[src/rtl/ballot_pkg.sv]
// Shared types and helpers for the ballot front end.
// Holds the FSM state encoding, button count and candidate code width.
package ballot_pkg;

    localparam int NUM_BTN = 4;
    localparam int CAND_W  = 2;

    typedef enum logic [1:0] {
        IDLE,
        ARMED,
        CAST,
        WAIT_REL
    } state_t;

    // The highest set bit wins. The FSM only calls this when exactly one bit is set.
    function automatic logic [CAND_W-1:0] btn_index(input logic [NUM_BTN-1:0] v);
        btn_index = '0;
        for (int i = 0; i < NUM_BTN; i++) begin
            if (v[i]) btn_index = CAND_W'(i);
        end
    endfunction

    function automatic logic is_onehot(input logic [NUM_BTN-1:0] v);
        return (v != '0) && ((v & (v - NUM_BTN'(1))) == '0);
    endfunction

endpackage

[src/rtl/btn_debounce.sv]
// Per-button conditioning: a 2-flop synchroniser feeds a debounce counter. The module emits the debounced level and a rise pulse.
// Latency: the level follows a stable raw input after 2 + DEBOUNCE_CYCLES cycles. There is no backpressure.
module btn_debounce #(
    parameter int DEBOUNCE_CYCLES = 16
) (
    input  logic clk,
    input  logic reset,
    input  logic raw,
    output logic level,
    output logic rise
);

    localparam int CNT_W = (DEBOUNCE_CYCLES > 2) ? $clog2(DEBOUNCE_CYCLES) : 1;
    localparam logic [CNT_W-1:0] CNT_MAX = CNT_W'(DEBOUNCE_CYCLES - 1);

    logic             sync1;
    logic             sync2;
    logic             level_q;
    logic [CNT_W-1:0] cnt;

    always_ff @(posedge clk or posedge reset) begin
        if (reset) begin
            sync1   <= 1'b0;
            sync2   <= 1'b0;
            level   <= 1'b0;
            level_q <= 1'b0;
            cnt     <= '0;
        end else begin
            sync1   <= raw;
            sync2   <= sync1;
            level_q <= level;
            // Any sample that agrees with the current level restarts the count.
            if (sync2 == level) begin
                cnt <= '0;
            end else if (cnt == CNT_MAX) begin
                level <= sync2;
                cnt   <= '0;
            end else begin
                cnt <= cnt + CNT_W'(1);
            end
        end
    end

    assign rise = level & ~level_q;

endmodule

[src/rtl/ballot_unit.sv]
// Voter front end: debounces four buttons and allows one vote per officer authorisation.
// vote is strobed one cycle after a single debounced press while armed. Multi-button presses and abandoned ballots are rejected.
import ballot_pkg::*;

module ballot_unit #(
    parameter int DEBOUNCE_CYCLES = 16,
    parameter int TIMEOUT_CYCLES  = 1000000,
    parameter int CAST_CNT_W      = 8
) (
    input  logic                  clk,
    input  logic                  reset,
    input  logic                  ballot_issue,
    input  logic [NUM_BTN-1:0]    btn,
    output logic [CAND_W-1:0]     candidate,
    output logic                  vote,
    output logic                  ready,
    output logic                  invalid,
    output logic                  timeout,
    output logic [CAST_CNT_W-1:0] ballots_cast
);

    localparam int TCNT_W = (TIMEOUT_CYCLES > 2) ? $clog2(TIMEOUT_CYCLES) : 1;
    localparam logic [TCNT_W-1:0] TCNT_MAX = TCNT_W'(TIMEOUT_CYCLES - 1);

    logic [NUM_BTN-1:0] levels;
    logic [NUM_BTN-1:0] rises;
    logic [TCNT_W-1:0]  tcnt;
    state_t             state;

    for (genvar i = 0; i < NUM_BTN; i++) begin : g_btn
        btn_debounce #(.DEBOUNCE_CYCLES(DEBOUNCE_CYCLES)) u_deb (
            .clk   (clk),
            .reset (reset),
            .raw   (btn[i]),
            .level (levels[i]),
            .rise  (rises[i])
        );
    end

    always_ff @(posedge clk or posedge reset) begin
        if (reset) begin
            state        <= IDLE;
            tcnt         <= '0;
            candidate    <= '0;
            vote         <= 1'b0;
            ready        <= 1'b0;
            invalid      <= 1'b0;
            timeout      <= 1'b0;
            ballots_cast <= '0;
        end else begin
            vote    <= 1'b0;
            invalid <= 1'b0;
            timeout <= 1'b0;
            case (state)
                IDLE: begin
                    tcnt <= '0;
                    if (ballot_issue) begin
                        state <= ARMED;
                        ready <= 1'b1;
                    end
                end
                ARMED: begin
                    // A valid press takes priority over an expiring timer.
                    if (is_onehot(rises)) begin
                        state     <= CAST;
                        ready     <= 1'b0;
                        vote      <= 1'b1;
                        candidate <= btn_index(rises);
                        if (ballots_cast != '1) begin
                            ballots_cast <= ballots_cast + CAST_CNT_W'(1);
                        end
                    end else begin
                        if (rises != '0) invalid <= 1'b1;
                        if (tcnt == TCNT_MAX) begin
                            state   <= IDLE;
                            ready   <= 1'b0;
                            timeout <= 1'b1;
                        end else begin
                            tcnt <= tcnt + TCNT_W'(1);
                        end
                    end
                end
                CAST: begin
                    state <= WAIT_REL;
                end
                WAIT_REL: begin
                    if (levels == '0) state <= IDLE;
                end
                default: begin
                    state <= IDLE;
                    ready <= 1'b0;
                end
            endcase
        end
    end

endmodule

[config.mk]
export PLATFORM = asap7
export DESIGN_NAME = ballot_unit
export DESIGN_NICKNAME = d
export VERILOG_FILES = /design/src/rtl/ballot_pkg.sv /design/src/rtl/btn_debounce.sv /design/src/rtl/ballot_unit.sv
export SDC_FILE = /design/constraint.sdc
export NUM_CORES = 1
export LEC_CHECK = 0
export BUFFER_PORTS_ARGS = -buffer_cell BUFx4_ASAP7_75t_R
export CAP_MARGIN = 20
export CORE_MARGIN = 1
export CORE_UTILIZATION = 55
export CORNER = BC
export DETAILED_ROUTE_END_ITERATION = 8
export GPL_TIMING_DRIVEN = 0
export PLACE_DENSITY_LB_ADDON = 0.15
export SYNTH_ARGS = -nofsm -noshare
export SYNTH_HDL_FRONTEND = slang
export SYNTH_SLANG_ARGS = --single-unit
[constraint.sdc]
# times in ps, capacitances in fF
create_clock -name clk -period 301 [get_ports clk]
set_clock_uncertainty 10 [all_clocks]
set_input_delay 75.25 -clock clk [delete_from_list [all_inputs] [get_ports clk]]
set_output_delay 75.25 -clock clk [all_outputs]
set_load 10 [all_outputs]
[asap7_excerpts/config.mk]
# Some lines of asap7/config.mk
# The design's config.mk overrides what is set with ?=.
export DONT_USE_CELLS          = *x1p*_ASAP7* *xp*_ASAP7*
export DONT_USE_CELLS          += SDF* ICG*
export PLACE_DENSITY ?= 0.60
export MIN_ROUTING_LAYER       ?= M2
export MIN_CLK_ROUTING_LAYER   ?= M4
export MAX_ROUTING_LAYER       ?= M7
[asap7_excerpts/tech.lef]
# Some lines of asap7/lef/asap7_tech_1x_201209.lef
LAYER M2
  TYPE ROUTING ;
  DIRECTION HORIZONTAL ;
  WIDTH 0.018 ;
  PITCH 0.045 0.036 ;
END M2
LAYER M3
  TYPE ROUTING ;
  DIRECTION VERTICAL ;
  PITCH 0.036 ;
  WIDTH 0.018 ;
END M3
LAYER M4
  TYPE ROUTING ;
  DIRECTION HORIZONTAL ;
  PITCH 0.048 ;
  WIDTH 0.024 ;
END M4
LAYER M5
  TYPE ROUTING ;
  DIRECTION VERTICAL ;
  PITCH 0.048 ;
  WIDTH 0.024 ;
END M5
LAYER M6
  TYPE ROUTING ;
  DIRECTION HORIZONTAL ;
  PITCH 0.064 ;
  WIDTH 0.032 ;
END M6
LAYER M7
  TYPE ROUTING ;
  DIRECTION VERTICAL ;
  PITCH 0.064 ;
  WIDTH 0.032 ;
  TYPE ROUTING ;
  DIRECTION VERTICAL ;
END M7
# Some lines of asap7/lef/asap7sc7p5t_28_R_1x_220121a.lef
SITE asap7sc7p5t
  CLASS CORE ;
  SIZE 0.054 BY 0.270 ;
END asap7sc7p5t
[asap7_excerpts/setRC.tcl]
# Some lines of asap7/setRC.tcl
# kohm/um and fF/um, for estimates until the routed wires are extracted.
set_layer_rc -layer M2 -resistance 4.62311E-02 -capacitance 1.84542E-01
set_layer_rc -layer M3 -resistance 3.63251E-02 -capacitance 1.53955E-01
set_layer_rc -layer M4 -resistance 2.03083E-02 -capacitance 1.89434E-01
set_layer_rc -layer M5 -resistance 1.93005E-02 -capacitance 1.71593E-01
set_layer_rc -layer M6 -resistance 1.18619E-02 -capacitance 1.76146E-01
set_layer_rc -layer M7 -resistance 1.25311E-02 -capacitance 1.47030E-01
set_wire_rc -signal -resistance 3.23151E-02 -capacitance 1.73323E-01
set_wire_rc -clock -resistance 5.13971E-02 -capacitance 1.44549E-01
[asap7_excerpts/cells.lib]
/* An excerpt, not the whole library; the values are those that the flow read. It holds, for a
   selection of cell families, the type with the most total area after synthesis. Some cells of the
   worst setup path after layout are included. Delay tables are given for some arcs of that path,
   cut to the rows and columns near its slews and loads. Of an arc's conditions, only those that set
   its delay on the path are kept. All files have the units and conditions of the first. Everything
   else is left out. */
/* asap7/lib/NLDM/asap7sc7p5t_AO_RVT_FF_nldm_211120.lib.gz */
library (asap7sc7p5t_AO_RVT_FF_nldm_211120) {
  delay_model : table_lookup;
  capacitive_load_unit (1,ff);
  leakage_power_unit : "1pW";
  time_unit : "1ps";
  voltage_unit : "1V";
  nom_temperature : 0;
  nom_voltage : 0.77;
  operating_conditions (PVT_0P77V_0C) {
    process : 1;
    temperature : 0;
    voltage : 0.77;
  }
  lu_table_template (delay_template_7x7_x1) {
    variable_1 : input_net_transition;
    variable_2 : total_output_net_capacitance;
  }
  cell (AO21x2_ASAP7_75t_R) {
    area : 0.10206;
    pin (Y) {
      direction : output;
      function : "(A1 * A2) + (B)";
      timing () {
        related_pin : "B";
        timing_sense : positive_unate;
        timing_type : combinational;
        when : "(!A1 * !A2)";
        cell_rise (delay_template_7x7_x1) {
          index_1 ("10, 20");
          index_2 ("1.44, 2.88");
          values ( \
            "13.3246, 15.5158", \
            "16.0023, 18.182" \
          );
        }
      }
    }
    pin (A1) {
      direction : input;
      capacitance : 0.619635;
    }
    pin (A2) {
      direction : input;
      capacitance : 0.635558;
    }
    pin (B) {
      direction : input;
      capacitance : 0.635811;
    }
  }
  cell (AOI211x1_ASAP7_75t_R) {
    area : 0.17496;
    leakage_power () {
      value : 49.4074;
    }
    pin (Y) {
      direction : output;
      function : "(!A1 * !B * !C) + (!A2 * !B * !C)";
      timing () {
        related_pin : "A2";
        timing_sense : negative_unate;
        timing_type : combinational;
        cell_rise (delay_template_7x7_x1) {
          index_1 ("10, 20");
          index_2 ("0.72, 1.44");
          values ( \
            "10.3902, 13.2441", \
            "11.7207, 14.8588" \
          );
        }
      }
    }
    pin (A1) {
      direction : input;
      capacitance : 0.91577;
    }
    pin (A2) {
      direction : input;
      capacitance : 0.997;
    }
    pin (B) {
      direction : input;
      capacitance : 0.975073;
    }
    pin (C) {
      direction : input;
      capacitance : 1.05968;
    }
  }
}
/* asap7/lib/NLDM/asap7sc7p5t_INVBUF_RVT_FF_nldm_220122.lib.gz */
library (asap7sc7p5t_INVBUF_RVT_FF_nldm_211120) {
  cell (INVx1_ASAP7_75t_R) {
    area : 0.04374;
    leakage_power () {
      value : 32.6162;
    }
    pin (Y) {
      direction : output;
      function : "!A";
    }
    pin (A) {
      direction : input;
      capacitance : 0.683716;
    }
  }
}
/* asap7/lib/NLDM/asap7sc7p5t_SIMPLE_RVT_FF_nldm_211120.lib.gz */
library (asap7sc7p5t_SIMPLE_RVT_FF_nldm_250407) {
  lu_table_template (delay_template_7x7) {
    variable_1 : input_net_transition;
    variable_2 : total_output_net_capacitance;
  }
  cell (NAND2x1_ASAP7_75t_R) {
    area : 0.08748;
    cell_leakage_power : 73.0228;
    leakage_power () {
      value : 73.0228;
    }
    pin (Y) {
      direction : output;
      function : "(!A) + (!B)";
    }
    pin (A) {
      direction : input;
      capacitance : 1.07898;
    }
    pin (B) {
      direction : input;
      capacitance : 1.08055;
    }
  }
  cell (OR3x2_ASAP7_75t_R) {
    area : 0.10206;
    pin (Y) {
      direction : output;
      function : "(A) + (B) + (C)";
      timing () {
        related_pin : "B";
        timing_sense : positive_unate;
        timing_type : combinational;
        cell_fall (delay_template_7x7) {
          index_1 ("10, 20, 40, 80");
          index_2 ("2.88, 5.76");
          values ( \
            "27.8852, 32.607", \
            "30.1221, 34.8466", \
            "34.3458, 39.1263", \
            "40.9262, 45.8467" \
          );
        }
      }
    }
    pin (A) {
      direction : input;
      capacitance : 0.654571;
    }
    pin (B) {
      direction : input;
      capacitance : 0.613134;
    }
    pin (C) {
      direction : input;
      capacitance : 0.643408;
    }
  }
  cell (OR4x1_ASAP7_75t_R) {
    area : 0.10206;
    pin (Y) {
      direction : output;
      function : "(A) + (B) + (C) + (D)";
      timing () {
        related_pin : "C";
        timing_sense : positive_unate;
        timing_type : combinational;
        cell_fall (delay_template_7x7) {
          index_1 ("20, 40, 80");
          index_2 ("1.44, 2.88, 5.76");
          values ( \
            "30.5369, 35.2469, 43.1719", \
            "33.6204, 38.3894, 46.3987", \
            "38.3431, 43.2666, 51.441" \
          );
        }
      }
      timing () {
        related_pin : "D";
        timing_sense : positive_unate;
        timing_type : combinational;
        cell_fall (delay_template_7x7) {
          index_1 ("10, 20, 40");
          index_2 ("0.72, 1.44, 2.88, 5.76, 11.52");
          values ( \
            "26.2724, 29.148, 33.85, 41.7729, 55.8902", \
            "27.7786, 30.6621, 35.3639, 43.2724, 57.4055", \
            "30.1552, 33.0999, 37.8695, 45.8455, 59.9948" \
          );
        }
      }
    }
    pin (A) {
      direction : input;
      capacitance : 0.65693;
    }
    pin (B) {
      direction : input;
      capacitance : 0.613645;
    }
    pin (C) {
      direction : input;
      capacitance : 0.612334;
    }
    pin (D) {
      direction : input;
      capacitance : 0.630443;
    }
  }
}
/* asap7/lib/NLDM/asap7sc7p5t_SEQ_RVT_FF_nldm_220123.lib */
library (asap7sc7p5t_SEQ_RVT_FF_nldm_220123) {
  lu_table_template (delay_template_7x7) {
    variable_1 : input_net_transition;
    variable_2 : total_output_net_capacitance;
  }
  cell (DFFASRHQNx1_ASAP7_75t_R) {
    area : 0.37908;
    leakage_power () {
      value : 190.671;
    }
    pin (QN) {
      direction : output;
      function : "IQN";
      timing () {
        related_pin : "CLK";
        timing_sense : non_unate;
        timing_type : rising_edge;
        cell_fall (delay_template_7x7) {
          index_1 ("10, 20, 40");
          index_2 ("2.88, 5.76");
          values ( \
            "48.2945, 57.9249", \
            "51.0991, 60.73", \
            "55.2367, 64.8754" \
          );
        }
      }
    }
    pin (CLK) {
      direction : input;
      capacitance : 0.503152;
    }
    pin (D) {
      direction : input;
      capacitance : 0.623429;
    }
    pin (RESETN) {
      direction : input;
      capacitance : 0.802909;
    }
    pin (SETN) {
      direction : input;
      capacitance : 1.16446;
    }
    ff (IQN,IQNN) {
      clear : "!SETN";
      clocked_on : "CLK";
      next_state : "!D";
      preset : "!RESETN";
    }
  }
}
## Use of the excerpt's cells after synthesis

Cells by type:

| cell type | number | area of all instances (um^2) |
|---|---|---|
| DFFASRHQNx1 | 68 | 25.777 |
| INVx1 | 45 | 1.968 |
| AOI211x1 | 9 | 1.575 |
| NAND2x1 | 18 | 1.575 |
| OR4x1 | 12 | 1.225 |
| OR3x2 | 3 | 0.306 |
| AO21x2 | 1 | 0.102 |
| types not in the excerpt (33) | 165 | 17.642 |
| total | 321 | 50.170 |

## Slew, load and delay along the final worst setup path

With extracted wires. A load is pins plus wire; the timer also models wire resistance, so a delay can differ from the table's value at that load.

| launch | value |
|---|---|
| path type | register to register |
| launch clock arrival | 47.5 ps |

Arc by arc:

| cell type | timing arc | edges | input wire delay (ps) | input transition (ps) | fanout | load capacitance (fF) | arc delay (ps) |
|---|---|---|---|---|---|---|---|
| DFFASRHQNx1 | CLK to QN | rise to fall | 0.0 | 27.9 | 5 | 5.07 | 59.5 |
| OR4x1 | D to Y | fall to fall | 1.0 | 39.8 | 3 | 3.63 | 39.7 |
| OR3x2 | B to Y | fall to fall | 0.5 | 25.6 | 6 | 5.33 | 35.0 |
| OR4x1 | C to Y | fall to fall | 0.5 | 21.1 | 4 | 3.12 | 35.9 |
| OR4x1 | D to Y | fall to fall | 0.3 | 22.9 | 1 | 1.04 | 29.4 |
| AOI211x1 | A2 to Y | fall to rise | 0.1 | 12.1 | 1 | 0.75 | 10.8 |
| AO21x2 | B to Y | rise to rise | 0.1 | 16.4 | 1 | 0.94 | 14.3 |

| end of the path | value |
|---|---|
| data arrival time | 274.7 ps |
| data required time | 324.1 ps |
| setup slack | 49.4 ps |

==> qor.csv <==
stage,metric,value,unit
run_status,status,finished clean,
setup_path,critical_path_arrival,275,ps
cells_and_area,fin_area,58.8,µm²
floorplanning,dieArea,133,µm²
detailed_routing,vias,3191,
yosys,avgSynthCellArea,0.156,µm²
setup_path,worstSetupPathType,reg2reg,
floorplanning,initial_core_util,0.559,
floorplanning,core-area,89.8,µm²
detailed_routing,postRouteAntennaNets,0,
yosys,synth_cell_types,40,
global_route,use_m4,0.0235,
floorplanning,rows,35,
global_route,use_m3,0.160,
pwr,p_leak,27.6,nW
detailed_routing,viasPerCell,6.46,
detailed_routing,avgRoutedWirePerCell,1.60,µm
floorplanning,dieWidth,11.6,µm
clock_tree,h-tree-depth,3,
detailed_routing,initialDrtViolationCount,95,
global_route,grt_first_pass_wirelength,1380,µm
clock_tree,cts_num_sinks,68,
timing,fmax,3970,MHz
placed_design,placed_area,57.5,µm²
detailed_routing,m3WireLength,408,µm
timing,rsz0062_at_grt,false,
detailed_routing,drt_pass1_iterations,4,
floorplanning,die_h,11.6,µm
yosys,ys_seq_area_frac,0.514,
timing,hold_viol_final,0,
timing,worst_pin_slew,116,ps
timing,setup_viol,0,
clock_tree,cts_tree,done,
timing,slew_headroom,0.638,
clock_tree,cts_root_buf,BUFx2,
placed_design,io_buffers,20,
cells_and_area,layout-drive-gt1-share,0.264,
timing,tns,0,ps
global_route,grt_max_degree,37,
detailed_routing,route.m4.wl,57,µm
cells_and_area,n_antenna_cell,0,
placed_design,dp_hpwl,576,µm
timing,fin_crit,252,ps
setup_path,critPathMaxFanout,6,
placed_design,place_congestion,0.525,
floorplanning,ios,21,
detailed_routing,drcViolationCount,0,
yosys,synthesis.area,50.2,µm²
clock_tree,clock_latency,48,ps
timing,slew_violations,0,
timing,fin_crit_sh,0.836,
yosys,ys_ff_latch,68,
placed_design,preCtsSetupSlack,55.1,ps
global_route,busiest_layer,M2,
clock_tree,cts_resized,0,
cells_and_area,fin_cells,494,
clock_tree,clk_pin_slew_worst_paths,28,ps
placed_design,dp.cells,479,
global_route,grt_use_m2,0.172,
clock_tree,cts_hold_buf,0,
yosys,syn_inst,321,
setup_path,reg2reg_depth,6,
global_route,grt-ovfl-total,0,
clock_tree,cts_buffer_depth,2,
global_route,grt_util_all_layers,0.0781,
worst_hold_path,min_path_cells,1,
detailed_routing,m2_length,298,µm
yosys,ys.flop_type,DFFASRHQNx1,
yosys,synthArstFlopShare,1.00,
pwr,p_per_area,11500,nW/µm²
clock_tree,cts_buffers,9,
timing,setup_slack,49.4,ps
cells_and_area,fin_nets,427,
clock_tree,cts_setup_buffers,0,
pwr,ir_drop,5.55,mV
setup_path,required,324,ps
yosys,synth-warning-count,1,
detailed_routing,wirelength,790,µm
run,maxCapViolations,0,
setup_path,cp-end-kind,register,
cells_and_area,area_delta_synth_final,17.2,%
worst_hold_path,holdCritPathClass,in2reg,
setup_path,critPathLaunchType,register,
global_route,grt_pass1_vias,3167,
==> area by class of cell <==
| cell class | instances | area (µm²) |
|---|---|---|
| buffer | 7 | 0.846 |
| clock buffer | 12 | 1.04 |
| clock inverter | 3 | 0.262 |
| fill | 489 | 31.0 |
| inverter | 50 | 2.27 |
| multi-input combinational | 195 | 21.2 |
| sequential | 68 | 25.8 |
| tap | 70 | 2.04 |
| tie | 68 | 2.97 |
| timing repair buffer | 21 | 2.36 |
==> registers in the layout, indices dropped and copies added, names as in the netlist <==
signal and flops:
ballots_cast 8, candidate 2, g_btn.u_deb.cnt 16, g_btn.u_deb.level 4, g_btn.u_deb.level_q 4, g_btn.u_deb.sync1 4, g_btn.u_deb.sync2 4, invalid 1
ready 1, state 2, tcnt 20, timeout 1, vote 1
==> cells in the mapped netlist (2+ instances only) <==
cell,n,area (µm²)
DFFASRHQNx1,68,25.8
INVx1,45,1.97
NAND2x1,18,1.57
AO21x1,15,1.31
OR3x1,15,1.31
AND3x1,14,1.22
AND2x2,13,1.14
NOR2x1,12,1.05
OR4x1,12,1.22
AOI211x1,9,1.57
OA21x2,9,0.919
OR2x2,9,0.787
OAI21x1,8,0.933
XOR2x2,8,1.28
INVx2,5,0.292
OAI22x1,5,0.729
XNOR2x2,5,0.802
AND4x1,4,0.408
AND5x1,4,0.467
AOI21x1,4,0.467
BUFx6f,4,0.583
OA211x2,4,0.467
AOI22x1,3,0.437
NOR3x1,3,0.481
OA22x2,3,0.437
OR3x2,3,0.306
OR4x2,3,0.350
AO221x1,2,0.292
BUFx2,2,0.146
OR5x1,2,0.233
==> metal layers <==
layer / part of all wire / up-vias
M1: - / 1229
M2: 0.38 / 1790
M3: 0.52 / 143
M4: 0.072 / 29
M5: 0.032 / 0
M6: 0 / 0
M7: 0 / -
==> worst paths after layout <==
path                                                     start                               to  slack (ps)
worst max-delay path                       tcnt[6]$_DFFE_PP0P_             tcnt[17]$_DFFE_PP0P_          49
worst min-delay path                                    btn[0]   g_btn[0].u_deb.sync1$_DFF_PP0_          20
worst max register to register             tcnt[6]$_DFFE_PP0P_             tcnt[17]$_DFFE_PP0P_          49
worst min register to register  g_btn[0].u_deb.sync1$_DFF_PP0_   g_btn[0].u_deb.sync2$_DFF_PP0_          20
max in group asynchronous                                reset              tcnt[5]$_DFFE_PP0P_         173
min in group asynchronous                                reset  g_btn[2].u_deb.cnt[1]$_DFF_PP0_          43
==> report_power, final <==
part | leakage [nW] | total (W) | switching (W) | internal, W
combinational | 19.6 | 0.000213 | 0.000120 | 0.0000930
clock | 0.902 | 0.000199 | 0.000122 | 0.0000771
sequential | 7.08 | 0.000261 | 0.0000215 | 0.000240
total | 27.6 | 0.000674 | 0.000264 | 0.000410
==> placed cells by master (no fill, tap or decap), types with 4 or more instances in the layout <==
cell | Yosys | routed
OR3x1 | 15 | 15
NOR2x1 | 12 | 12
AND5x1 | 4 | 4
AND4x1 | 4 | 4
BUFx6f | 4 | 4
AND2x2 | 13 | 13
TIEHIx1 | 1 | 68
XOR2x2 | 8 | 8
OAI21x1 | 8 | 8
OAI22x1 | 5 | 5
AO21x1 | 15 | 15
BUFx2 | 2 | 13
INVx1 | 45 | 44
OR4x1 | 12 | 12
NAND2x1 | 18 | 18
XNOR2x2 | 5 | 5
AOI21x1 | 4 | 4
AND3x1 | 14 | 14
OR2x2 | 9 | 9
OA21x2 | 9 | 9
OA211x2 | 4 | 4
BUFx4 | 0 | 20
AOI211x1 | 9 | 9
DFFASRHQNx1 | 68 | 68
INVx2 | 5 | 6
==> through the flow <==
stage | total power [W] | util | hold slack (ps)
finish | 0.000674 | 0.655 | 20.0
global route | 0.000697 | 0.655 | 15.8
CTS | 0.000676 | 0.655 | 18.8
detailed placement | 0.000482 | 0.640 | 21.6
global placement | 0.000478 | 0.637 | 21.2
floorplan | 0.000450 | - | 20.8
==> cells by family after synthesis <==
group | synth area share
simple gates | 0.221
flops | 0.514
compound gates | 0.161
buf+inv | 0.0619
xor+xnor | 0.0416
other cells | 0.000872
==> critical path: stages (launching register included) <==
cell,delay [ps]
DFFASRHQNx1,60
OR4x1,40
OR3x2,35
OR4x1,36
OR4x1,29
AOI211x1,11
AO21x2,14
No activity file was read; power rests on OpenSTA's default activity.
